===== src/rtl/pooling_stream.sv =====
`default_nettype none
// ============================================================================
// Module   : pooling_stream
// Purpose  : Streaming pooling reducer. Folds a window of 2^win_log2 beats,
//            each LANES signed Q(IL).(FL) samples wide, into a single
//            max / mean / min / saturating-sum result. Both sides use
//            valid/ready handshakes.
// Ports    : clk, reset              - clock, synchronous active-high reset
//            in_data/in_valid/in_ready - input beat stream (lane 0 in LSBs)
//            mode                    - 00 max, 01 mean, 10 min, 11 sat sum
//            win_log2                - window = 2^win_log2 beats (clamped)
//            flush                   - drop the partial window
//            om/out_valid/out_ready  - result handshake
//            state                   - 00 IDLE, 01 ACCUM, 10 OUT
// Config   : POOL_ROUND_EN - mean uses round-half-up instead of truncation
// Revision : 1.0 - initial streaming release
// ============================================================================
module pooling_stream #(
    parameter int IL           = 4,
    parameter int FL           = 16,
    parameter int LANES        = 4,
    parameter int WIN_LOG2_MAX = 4
) (
    input  logic                      clk,
    input  logic                      reset,
    input  logic [LANES*(IL+FL)-1:0]  in_data,
    input  logic                      in_valid,
    output logic                      in_ready,
    input  logic [1:0]                mode,
    input  logic [$clog2(WIN_LOG2_MAX+1)-1:0] win_log2,
    input  logic                      flush,
    output logic [IL+FL-1:0]          om,
    output logic                      out_valid,
    input  logic                      out_ready,
    output logic [1:0]                state
);

    localparam int W          = IL + FL;
    localparam int LOG2_LANES = $clog2(LANES);
    localparam int ACC_W      = IL + FL + $clog2(LANES) + WIN_LOG2_MAX;
    localparam int WL_W       = $clog2(WIN_LOG2_MAX + 1);
    localparam int CNT_W      = $clog2((1 << WIN_LOG2_MAX) + 1);

    localparam logic [1:0] c_mode_max  = 2'b00;
    localparam logic [1:0] c_mode_mean = 2'b01;
    localparam logic [1:0] c_mode_min  = 2'b10;

    localparam logic signed [ACC_W-1:0] c_sat_max = {{(ACC_W-W+1){1'b0}}, {(W-1){1'b1}}};
    localparam logic signed [ACC_W-1:0] c_sat_min = {{(ACC_W-W+1){1'b1}}, {(W-1){1'b0}}};

    typedef enum logic [1:0] {
        S_IDLE  = 2'b00,
        S_ACCUM = 2'b01,
        S_OUT   = 2'b10
    } state_t;

    state_t                    r_state;
    logic [1:0]                r_mode;
    logic [WL_W-1:0]           r_win;
    logic [CNT_W-1:0]          r_cnt;
    logic signed [ACC_W-1:0]   r_acc;
    logic [W-1:0]              r_om;

    logic [WL_W-1:0]           w_win_clamp;
    logic [WL_W-1:0]           w_win_eff;
    logic [1:0]                w_mode_eff;
    logic signed [W-1:0]       w_s;
    logic signed [W-1:0]       w_lane_max;
    logic signed [W-1:0]       w_lane_min;
    logic signed [ACC_W-1:0]   w_lane_sum;
    logic signed [ACC_W-1:0]   w_beat;
    logic signed [ACC_W-1:0]   w_acc_next;
    logic signed [ACC_W:0]     w_pre;
    logic signed [ACC_W:0]     w_shifted;
    int unsigned               w_shift;
    logic [W-1:0]              w_result;
    logic                      w_seed;

    assign w_win_clamp = (win_log2 > WL_W'(WIN_LOG2_MAX)) ? WL_W'(WIN_LOG2_MAX) : win_log2;
    // The first beat of a window is folded using the live controls, which
    // are latched on that same edge; later beats use the latched copies.
    assign w_seed      = (r_state == S_IDLE);
    assign w_win_eff   = w_seed ? w_win_clamp : r_win;
    assign w_mode_eff  = w_seed ? mode : r_mode;

    // Per-beat lane reduction (max, min and full-precision sum).
    always_comb begin
        w_s        = in_data[W-1:0];
        w_lane_max = w_s;
        w_lane_min = w_s;
        w_lane_sum = {{(ACC_W-W){w_s[W-1]}}, w_s};
        for (int i = 1; i < LANES; i++) begin
            w_s = in_data[i*W +: W];
            if (w_s > w_lane_max) w_lane_max = w_s;
            if (w_s < w_lane_min) w_lane_min = w_s;
            w_lane_sum = w_lane_sum + {{(ACC_W-W){w_s[W-1]}}, w_s};
        end
    end

    // Combine the beat with the accumulator, then derive the final result
    // from the updated value so om can be captured on the last beat.
    always_comb begin
        case (w_mode_eff)
            c_mode_max: w_beat = {{(ACC_W-W){w_lane_max[W-1]}}, w_lane_max};
            c_mode_min: w_beat = {{(ACC_W-W){w_lane_min[W-1]}}, w_lane_min};
            default:    w_beat = w_lane_sum;
        endcase

        if (w_seed) begin
            w_acc_next = w_beat;
        end else begin
            case (w_mode_eff)
                c_mode_max: w_acc_next = (w_beat > r_acc) ? w_beat : r_acc;
                c_mode_min: w_acc_next = (w_beat < r_acc) ? w_beat : r_acc;
                default:    w_acc_next = r_acc + w_beat;
            endcase
        end

        w_shift = int'(w_win_eff) + LOG2_LANES;
        w_pre   = {w_acc_next[ACC_W-1], w_acc_next};
`ifdef POOL_ROUND_EN
        if (w_shift != 0) begin
            w_pre = w_pre + ((ACC_W+1)'(1) <<< (w_shift - 1));
        end
`endif
        w_shifted = w_pre >>> w_shift;

        case (w_mode_eff)
            c_mode_mean: w_result = w_shifted[W-1:0];
            c_mode_max,
            c_mode_min:  w_result = w_acc_next[W-1:0];
            default: begin
                if (w_acc_next > c_sat_max)      w_result = c_sat_max[W-1:0];
                else if (w_acc_next < c_sat_min) w_result = c_sat_min[W-1:0];
                else                             w_result = w_acc_next[W-1:0];
            end
        endcase
    end

    always_ff @(posedge clk) begin
        if (reset) begin
            r_state <= S_IDLE;
            r_mode  <= 2'b00;
            r_win   <= '0;
            r_cnt   <= '0;
            r_acc   <= '0;
            r_om    <= '0;
        end else begin
            case (r_state)
                S_IDLE: begin
                    if (flush) begin
                        r_cnt <= '0;
                        r_acc <= '0;
                    end else if (in_valid) begin
                        r_mode <= mode;
                        r_win  <= w_win_clamp;
                        r_acc  <= w_acc_next;
                        if (w_win_clamp == '0) begin
                            r_state <= S_OUT;
                            r_cnt   <= '0;
                            r_om    <= w_result;
                        end else begin
                            r_state <= S_ACCUM;
                            r_cnt   <= CNT_W'(1);
                        end
                    end
                end
                S_ACCUM: begin
                    if (flush) begin
                        r_state <= S_IDLE;
                        r_cnt   <= '0;
                        r_acc   <= '0;
                    end else if (in_valid) begin
                        r_acc <= w_acc_next;
                        // Exit is tested before the increment, so the
                        // counter never needs to represent more than 2^MAX.
                        if ((r_cnt + CNT_W'(1)) == (CNT_W'(1) << r_win)) begin
                            r_state <= S_OUT;
                            r_cnt   <= '0;
                            r_om    <= w_result;
                        end else begin
                            r_cnt <= r_cnt + CNT_W'(1);
                        end
                    end
                end
                S_OUT: begin
                    if (out_ready) begin
                        r_state <= S_IDLE;
                        r_acc   <= '0;
                    end
                end
                default: begin
                    r_state <= S_IDLE;
                    r_cnt   <= '0;
                    r_acc   <= '0;
                end
            endcase
        end
    end

    assign in_ready  = (r_state != S_OUT);
    assign out_valid = (r_state == S_OUT);
    assign om        = r_om;
    assign state     = r_state;

endmodule
`default_nettype wire

===== config.mk =====
export PLATFORM = asap7
export DESIGN_NAME = pooling_stream
export DESIGN_NICKNAME = d
export VERILOG_FILES = /design/src/rtl/pooling_stream.sv
export SDC_FILE = /design/constraint.sdc
export NUM_CORES = 1
export LEC_CHECK = 0
export BUFFER_PORTS_ARGS = -buffer_cell BUFx2_ASAP7_75t_R
export CELL_PAD_IN_SITES_DETAIL_PLACEMENT = 0
export CELL_PAD_IN_SITES_GLOBAL_PLACEMENT = 1
export CORE_MARGIN = 1
export CORE_UTILIZATION = 45
export CORNER = TC
export CTS_CLUSTER_DIAMETER = 20
export CTS_CLUSTER_SIZE = 20
export DETAILED_ROUTE_END_ITERATION = 8
export PLACE_DENSITY = 0.88
export RECOVER_POWER = 25
export SYNTH_ARGS = -nofsm -noshare
export SYNTH_HDL_FRONTEND = slang
export SYNTH_SLANG_ARGS = --single-unit

===== constraint.sdc =====
# times in ps, capacitances in fF
create_clock -name clk -period 1285 [get_ports clk]
set_input_delay 128.5 -clock clk [delete_from_list [all_inputs] [get_ports clk]]
set_output_delay 128.5 -clock clk [all_outputs]
set_load 5 [all_outputs]

==> results of run 1 <==
==> metrics by stage <==
step	cell area, um2	hold WS, ps	util, %	worst slack (ps)	total power, W
floorplan	249.4	56.38	-	-164.9	0.0005894
global placement	294.5	58.98	54.00	-214.1	0.0007851
detailed placement	294.5	59.09	54.00	-231.6	0.0007934
CTS	301.3	60.14	55.24	-154.7	0.0008713
global route	303.0	62.64	55.55	-188.1	0.0009138
finish	303.0	59.57	55.55	-162.5	0.0008893
==> flip-flops by register name (all words and copies together), names as in the netlist <==
register	cells
r_acc	26
om	20
state	2
r_mode	2
r_win	3
r_cnt	5
==> cell families (layout without fill, tap and decap cells) <==
family | after synthesis | count (layout) | synth area share [%]
compound gates | 826 | 826 | 41.21
xor+xnor | 135 | 135 | 8.744
fa+ha+maj | 118 | 118 | 7.626
buf+inv | 386 | 892 | 9.225
flops | 58 | 58 | 6.794
simple gates | 705 | 705 | 26.40
==> repair_timing <==
item / CTS / global route
pin swaps: 52 / 29
setup buffers: 26 / 18
endpoints found under the setup margin: 46 / 46
cloned: 1 / 1
resized for setup: 49 / 10
==> power by group through the flow <==
stage                     combinational [W]  clock (W)  sequential [W]
final                              0.000770  0.0000546       0.0000650
after global routing               0.000792  0.0000566       0.0000651
after CTS                          0.000752  0.0000543       0.0000649
after detailed placement           0.000727          0       0.0000665
after global placement             0.000719          0       0.0000665
after floorplan                    0.000526          0       0.0000638
==> cell type report <==
class / count / area [um2]
clock buffer: 12 / 1.968
clock inverter: 4 / 0.2916
fill: 2702 / 242.4
inverter: 222 / 9.827
multi-input combinational: 1784 / 209.8
sequential: 58 / 16.91
tap: 172 / 5.016
timing repair buffer: 654 / 59.18
==> worst max path at each step <==
stage,from,end,slack (ps),cells after the start
floorplan,in_data[41],om[3],-165,46
global placement,in_data[1],om[3],-214,48
detailed placement,in_data[41],om[10],-232,48
CTS,in_data[41],om[15],-155,46
global route,in_data[1],om[15],-188,49
finish,in_data[42],om[14],-162,48
==> per-layer routing <==
layer  up-vias  share of wire, %  GRT usage, %
M1        9041                 -             -
M2       13220                32         29.46
M3        1992                52         30.21
M4         176                12         2.603
M5           2               3.0         2.955
M6           0             0.027             0
M7           -                 0             0
==> cells in the mapped netlist (23+ instances only) <==
| cell type | number | area [um2] |
|---|---|---|
| FAx1 | 48 | 9.798 |
| OAI21x1 | 47 | 5.482 |
| AO221x1 | 44 | 6.415 |
| BUFx2 | 127 | 9.258 |
| DFFHQNx1 | 58 | 16.91 |
| INVx1 | 222 | 9.710 |
| BUFx3 | 23 | 2.012 |
| OA21x2 | 130 | 13.27 |
| MAJx2 | 70 | 9.185 |
| OA211x2 | 146 | 17.03 |
| AO22x1 | 35 | 4.593 |
| AND3x1 | 83 | 7.261 |
| OR2x2 | 59 | 5.161 |
| OR3x1 | 86 | 7.523 |
| NOR2x1 | 57 | 4.986 |
| AO211x2 | 23 | 5.365 |
| OR4x1 | 45 | 4.593 |
| AOI211x1 | 26 | 4.549 |
| AO32x1 | 23 | 2.683 |
| AND2x2 | 173 | 15.13 |
| AOI21x1 | 61 | 7.115 |
| NAND2x1 | 113 | 9.885 |
| XNOR2x2 | 108 | 17.32 |
| AND4x1 | 37 | 3.776 |
| AO21x1 | 172 | 15.05 |
==> load_flow_metrics.sql, run 1 <==
INSERT INTO impl_metrics (metric_group, metric, value, unit) VALUES
('run_status', 'run_status', 'complete, but fails checks', ''),
('run_status', 'violations', 'negative setup slack', ''),
('sta', 'finalCriticalPeriod', '1447', 'ps'),
('cells_and_area', 'diodes_inserted', '0', ''),
('placed_design', 'post-dp-hpwl', '6.260', 'mm'),
('hold_path', 'whs_path_depth', '1', ''),
('floorplanning', 'fp.dieW', '25.52', 'um'),
('power_and_ir_drop', 'p_leak', '272.0', 'nW'),
('worst_setup_path', 'timing.critical_path.max_delay_family', 'adder cells', ''),
('hold_path', 'holdCritPathClass', 'register to register', ''),
('detailed_routing', 'remaining_drc_errors', '0', ''),
('grt', 'grt_pass1_wl', '11.50', 'mm'),
('clock_tree', 'clk_pin_slew_worst_paths', '17', 'ps'),
('floorplanning', 'num_rows', '86', ''),
('placed_design', 'dpl.cell_count', '2848', ''),
('yosys', 'synth.ff_latch_count', '58', ''),
('floorplanning', 'floorplan.die_area', '651.3', 'um2'),
('cells_and_area', 'layout.nets', '2867', ''),
('worst_setup_path', 'critical_path_buf_inv_count', '9', ''),
('worst_setup_path', 'critical_path_startpoint_category', 'input port', ''),
('worst_setup_path', 'worst_path_largest_cell_delay', '84', 'ps'),
('detailed_routing', 'initialDrtViolationCount', '594', ''),
('job', 'drv_cap', '0', ''),
('yosys', 'share_of_synthesized_flip_flops_with_an_asynchronous_set_or_reset', '0', '%'),
('clock_tree', 'maximum_count_of_clock_buffers_along_a_single_path', '2', ''),
('worst_setup_path', 'reg2reg_setup_slack', '254', 'ps'),
('clock_tree', 'ctsRootBufferMaster', 'BUFx8', ''),
('yosys', 'seq_area_frac_synth', '6.794', '%'),
('yosys', 'synth_area_per_cell', '0.1117', 'um2'),
('sta', 'finalSetupViolCount', '46', ''),
('power_and_ir_drop', 'power.share.combinational', '86.5', '%'),
('worst_setup_path', 'required_worst_endpoint', '1326', 'ps'),
('grt', 'grt_pass1_vias', '22246', ''),
('worst_setup_path', 'biggest_fanout_along_the_worst_timing_path', '4', ''),
('hold_path', 'worst_hold_path.endpoint', 'om[8]', ''),
('placed_design', 'placement.io_buffers', '113', ''),
('floorplanning', 'die_y_extent', '25.52', 'um'),
('sta', 'worst_setup_slack_final', '-162.5', 'ps'),
('worst_setup_path', 'cp_data_arrival_time', '1488', 'ps'),
('placed_design', 'globalplace.congestion', '0.6387', ''),
('worst_setup_path', 'crit-reg2reg-launch', 'state[0]', ''),
('yosys', 'mappedNetlistNets', '2366', ''),
('hold_path', 'hold_path_startpoint', 'om[8]', ''),
('detailed_routing', 'route.vias.total', '24431', ''),
('worst_setup_path', 'crit_top_cell', 'MAJx2', ''),
('sta', 'max_clock_freq', '0.6909', 'GHz'),
('clock_tree', 'clkSinkCount', '58', ''),
('yosys', 'yosysWarningCount', '1', ''),
('power_and_ir_drop', 'power_frac_clock', '6.1', '%'),
('worst_setup_path', 'cp_slowest_cell', 'FAx1', ''),
('detailed_routing', 'postRouteWirelength', '7.541', 'mm'),
('sta', 'skew', '3.378', 'ps'),
('sta', 'finalMaxSlewViolations', '0', ''),
('detailed_routing', 'routed-wl-m4', '939', 'um'),
('cells_and_area', 'stdcell_count', '2906', ''),
('floorplanning', 'floorplan.initialDensity', '45.64', '%'),
('cells_and_area', 'final_common_cell', 'BUFx3', ''),
('detailed_routing', 'wl_m2', '2.431', 'mm'),
('power_and_ir_drop', 'power_report.internal_total', '0.0005037', 'W'),
('detailed_routing', 'drt-wirelength-per-cell', '2.595', 'um'),
('worst_setup_path', 'endpoint_of_the_worst_slack_reg_to_reg_timing_path', 'om[14]', ''),
('cells_and_area', 'flow.area_growth_from_synthesis', '21.72', '%'),
('yosys', 'netlist_instances', '2228', ''),
('floorplanning', 'core', '545.4', 'um2'),
('worst_setup_path', 'worstRegToRegCells', '25', ''),
('grt', 'global_route.usage.total', '13.59', '%'),
('sta', 'finalSetupTns', '-4251', 'ps'),
('grt', 'final_global_route_overflow_total', '0', ''),
('sta', 'fin_crit_sh', '112.6', '%'),
('yosys', 'dominantRegCellSynth', 'DFFHQNx1', ''),
('floorplanning', 'count_of_boundary_i_o_pins', '114', '');
Power figures use the tool's default switching activity.
==> run 2, diff against run 1 <==
--- a/config.mk
+++ b/config.mk
@@ -8,13 +8,13 @@
 export BUFFER_PORTS_ARGS = -buffer_cell BUFx2_ASAP7_75t_R
 export CELL_PAD_IN_SITES_DETAIL_PLACEMENT = 0
 export CELL_PAD_IN_SITES_GLOBAL_PLACEMENT = 1
-export CORE_MARGIN = 1
+export CORE_MARGIN = 2
 export CORE_UTILIZATION = 45
 export CORNER = TC
 export CTS_CLUSTER_DIAMETER = 20
 export CTS_CLUSTER_SIZE = 20
 export DETAILED_ROUTE_END_ITERATION = 8
-export PLACE_DENSITY = 0.88
+export PLACE_DENSITY = 0.86
 export RECOVER_POWER = 25
 export SYNTH_ARGS = -nofsm -noshare
 export SYNTH_HDL_FRONTEND = slang
==> load_flow_metrics.sql, run 2 (synthesis results as in run 1) <==
INSERT INTO impl_metrics (metric_group, metric, value, unit) VALUES
('run_status', 'run_status', 'complete, but fails checks', ''),
('run_status', 'violations', 'negative setup slack', ''),
('cells_and_area', 'largest_register', 'r_acc', ''),
('worst_setup_path', 'worst_path_largest_cell_delay', '64', 'ps'),
('cells_and_area', 'flow.area_growth_from_synthesis', '22.04', '%'),
('placed_design', 'dpl.cell_count', '2848', ''),
('cells_and_area', 'layout-drive-gt1-share', '54.56', '%'),
('floorplanning', 'floorplan.initialDensity', '45.75', '%'),
('power_and_ir_drop', 'p_per_area', '2986', 'nW/um2'),
('clock_tree', 'clk_pin_slew_worst_paths', '15', 'ps'),
('clock_tree', 'clock_tree.htree_level_count', '3', ''),
('power_and_ir_drop', 'power.share.combinational', '85.7', '%'),
('sta', 'skew', '3.451', 'ps'),
('detailed_routing', 'route.vias.total', '24669', ''),
('power_and_ir_drop', 'power.ir.vdd_worst', '0.0009963', 'V'),
('grt', 'grt_max_degree', '49', ''),
('cells_and_area', 'layout.nets', '2862', ''),
('placed_design', 'post-dp-hpwl', '6.370', 'mm'),
('sta', 'fin_crit_sh', '112.0', '%'),
('grt', 'final_global_route_overflow_total', '0', ''),
('sta', 'worst_slew_pin_slew', '219.0', 'ps'),
('worst_setup_path', 'nature_of_the_critical_path_endpoint', 'register', ''),
('clock_tree', 'clkSinkCount', '58', ''),
('detailed_routing', 'drt-wirelength-per-cell', '2.674', 'um'),
('cells_and_area', 'stdcell_count', '2901', ''),
('sta', 'finalMaxSlewViolations', '0', ''),
('floorplanning', 'fp.dieW', '27.52', 'um'),
('power_and_ir_drop', 'power.sequential.fraction', '7.2', '%'),
('clock_tree', 'postCtsHoldBufs', '0', ''),
('cells_and_area', 'n_fill_cell', '2746', ''),
('cells_and_area', 'largest_register_ff_count', '26', ''),
('floorplanning', 'num_rows', '86', ''),
('cells_and_area', 'diodes_inserted', '0', ''),
('detailed_routing', 'drtPass1Iterations', '4', ''),
('job', 'drv_cap', '0', ''),
('clock_tree', 'ctsRootBufferMaster', 'BUFx8', ''),
('sta', 'worst_setup_slack_final', '-153.6', 'ps'),
('power_and_ir_drop', 'power_frac_clock', '7.1', '%'),
('worst_setup_path', 'biggest_fanout_along_the_worst_timing_path', '6', ''),
('grt', 'global_route.usage.total', '11.75', '%'),
('clock_tree', 'numCtsBuffers', '9', ''),
('hold_path', 'holdCritPathClass', 'register to register', ''),
('detailed_routing', 'remaining_drc_errors', '0', ''),
('placed_design', 'placement.io_buffers', '113', ''),
('sta', 'grt_setup_unrepaired', 'yes', ''),
('floorplanning', 'core', '544.2', 'um2'),
('worst_setup_path', 'timing.critical_path.max_delay_family', 'adder cells', ''),
('worst_setup_path', 'crit_top_cell', 'MAJx2', ''),
('cells_and_area', 'final_common_cell', 'BUFx3', ''),
('sta', 'final.hold.worst_slack', '60.14', 'ps'),
('grt', 'grt_pass1_wl', '11.76', 'mm'),
('floorplanning', 'floorplan.die_area', '757.4', 'um2'),
('placed_design', 'globalplace.congestion', '0.6362', ''),
('power_and_ir_drop', 'p_total', '0.0009072', 'W'),
('placed_design', 'pre_cts_slack', '-222.5', 'ps'),
('detailed_routing', 'drtAntennaViolNets', '0', ''),
('clock_tree', 'cts_tree', 'built', ''),
('worst_setup_path', 'worst_setup_path_category', 'input port to register', ''),
('cells_and_area', 'layout_common_cells', 'BUFx3 (480), INVx1 (214), AO21x1 (169)', ''),
('worst_setup_path', 'required_worst_endpoint', '1327', 'ps'),
('clock_tree', 'clock_latency', '55', 'ps'),
('grt', 'grt_pass1_vias', '22111', ''),
('worst_setup_path', 'critical_path_buf_inv_count', '9', ''),
('clock_tree', 'maximum_count_of_clock_buffers_along_a_single_path', '2', ''),
('sta', 'timing.final.hold_violations', '0', ''),
('worst_setup_path', 'critical_path_startpoint_category', 'input port', ''),
('worst_setup_path', 'cp_slowest_cell', 'OR5x1', ''),
('detailed_routing', 'postRouteWirelength', '7.756', 'mm'),
('cells_and_area', 'post-route-cell-area', '303.8', 'um2'),
('sta', 'max-slew-margin-rel', '31.56', '%'),
('power_and_ir_drop', 'power_report.internal_total', '0.0005186', 'W'),
('power_and_ir_drop', 'switching_pwr', '0.0003883', 'W'),
('floorplanning', 'count_of_boundary_i_o_pins', '114', ''),
('floorplanning', 'die_y_extent', '27.52', 'um'),
('sta', 'finalCriticalPeriod', '1439', 'ps'),
('sta', 'max_clock_freq', '0.6951', 'GHz'),
('detailed_routing', 'avg_vias_per_cell', '8.504', ''),
('detailed_routing', 'initialDrtViolationCount', '691', ''),
('placed_design', 'total_placed_instance_area', '294.6', 'um2'),
('worst_setup_path', 'cp_data_arrival_time', '1480', 'ps'),
('power_and_ir_drop', 'p_leak', '273.1', 'nW'),
('sta', 'finalSetupViolCount', '46', ''),
('power_and_ir_drop', 'power.share.switching', '42.81', '%');
[run 2: cell types whose count changed in the layout (fill, tap and decap cells not counted), sizes merged]
| cell | previous run | this run |
|---|---|---|
| BUF | 666 | 663 |
| INV | 226 | 224 |
[run 2: cell type report]
| type | count | area [um2] | area share [%] |
|---|---|---|---|
| repair buffers | 649 | 58.79 | 19.35 |
| clock buffers | 14 | 2.610 | 0.8591 |
| inverters | 222 | 9.842 | 3.239 |
| flip-flops and latches | 58 | 16.91 | 5.567 |
| well taps | 172 | 5.016 | 1.651 |
| clock inverters | 2 | 0.1458 | 0.04799 |
| multi-input cells | 1784 | 210.5 | 69.29 |
[run 2: stage by stage]
step	util (%)	TNS, ps
after CTS	55.63	-3624
after global routing	55.83	-5488
final	55.83	-4070
after detailed placement	54.14	-7370
after global placement	54.14	-6488
after floorplan	-	-3865
[run 2: what timing repair did]
| action | in CTS | in global routing |
|---|---|---|
| setup endpoints to repair | 46 | 46 |
| setup buffers | 26 | 13 |
| cloned | 3 | 0 |
| pin swaps | 57 | 28 |
| resized for setup | 72 | 11 |
[run 2: metal layers]
| metal | share of wire (%) | GRT usage [%] | vias up | wire (um) |
|---|---|---|---|---|
| M1 | - | - | 9032 | - |
| M2 | 32 | 25.41 | 13207 | 2497 |
| M3 | 52 | 26.08 | 2168 | 4011 |
| M4 | 13 | 2.227 | 254 | 979 |
| M5 | 3.3 | 2.495 | 4 | 257 |
| M6 | 0.013 | 0 | 4 | 1 |
| M7 | 0.10 | 0.1174 | - | 8 |
[run 2: worst reg2reg max path, delay by kind of cell (launching register included)]
family                   cells  stage delay, ps
flip-flops                   1              83
buffers and inverters        5             207
XOR/XNOR                     1              42
AND/OR/NAND/NOR             12             523
adder cells (fa/ha/maj)      1              30
AO/OA/AOI/OAI                6             198
[run 2: power groups by stage]
| stage | Clock (W) | Combinational [W] | Sequential (W) |
|---|---|---|---|
| 2_1_floorplan | 0 | 0.000526 | 0.0000638 |
| 3_3_place_gp | 0 | 0.000721 | 0.0000665 |
| 3_5_place_dp | 0 | 0.000729 | 0.0000665 |
| 4_1_cts | 0.0000644 | 0.000761 | 0.0000649 |
| 5_1_grt | 0.0000660 | 0.000800 | 0.0000652 |
| 6_report | 0.0000646 | 0.000778 | 0.0000650 |
[run 2: final timing paths]
| check | cells past startpoint | slack [ps] | to | startpoint |
|---|---|---|---|---|
| max | 47 | -154 | om[4] | in_data[41] |
| min | 1 | 60 | om[8] | om[8] |
| max reg2reg | 25 | 191 | om[4] | state[0] |
| min reg2reg | 1 | 60 | om[8] | om[8] |
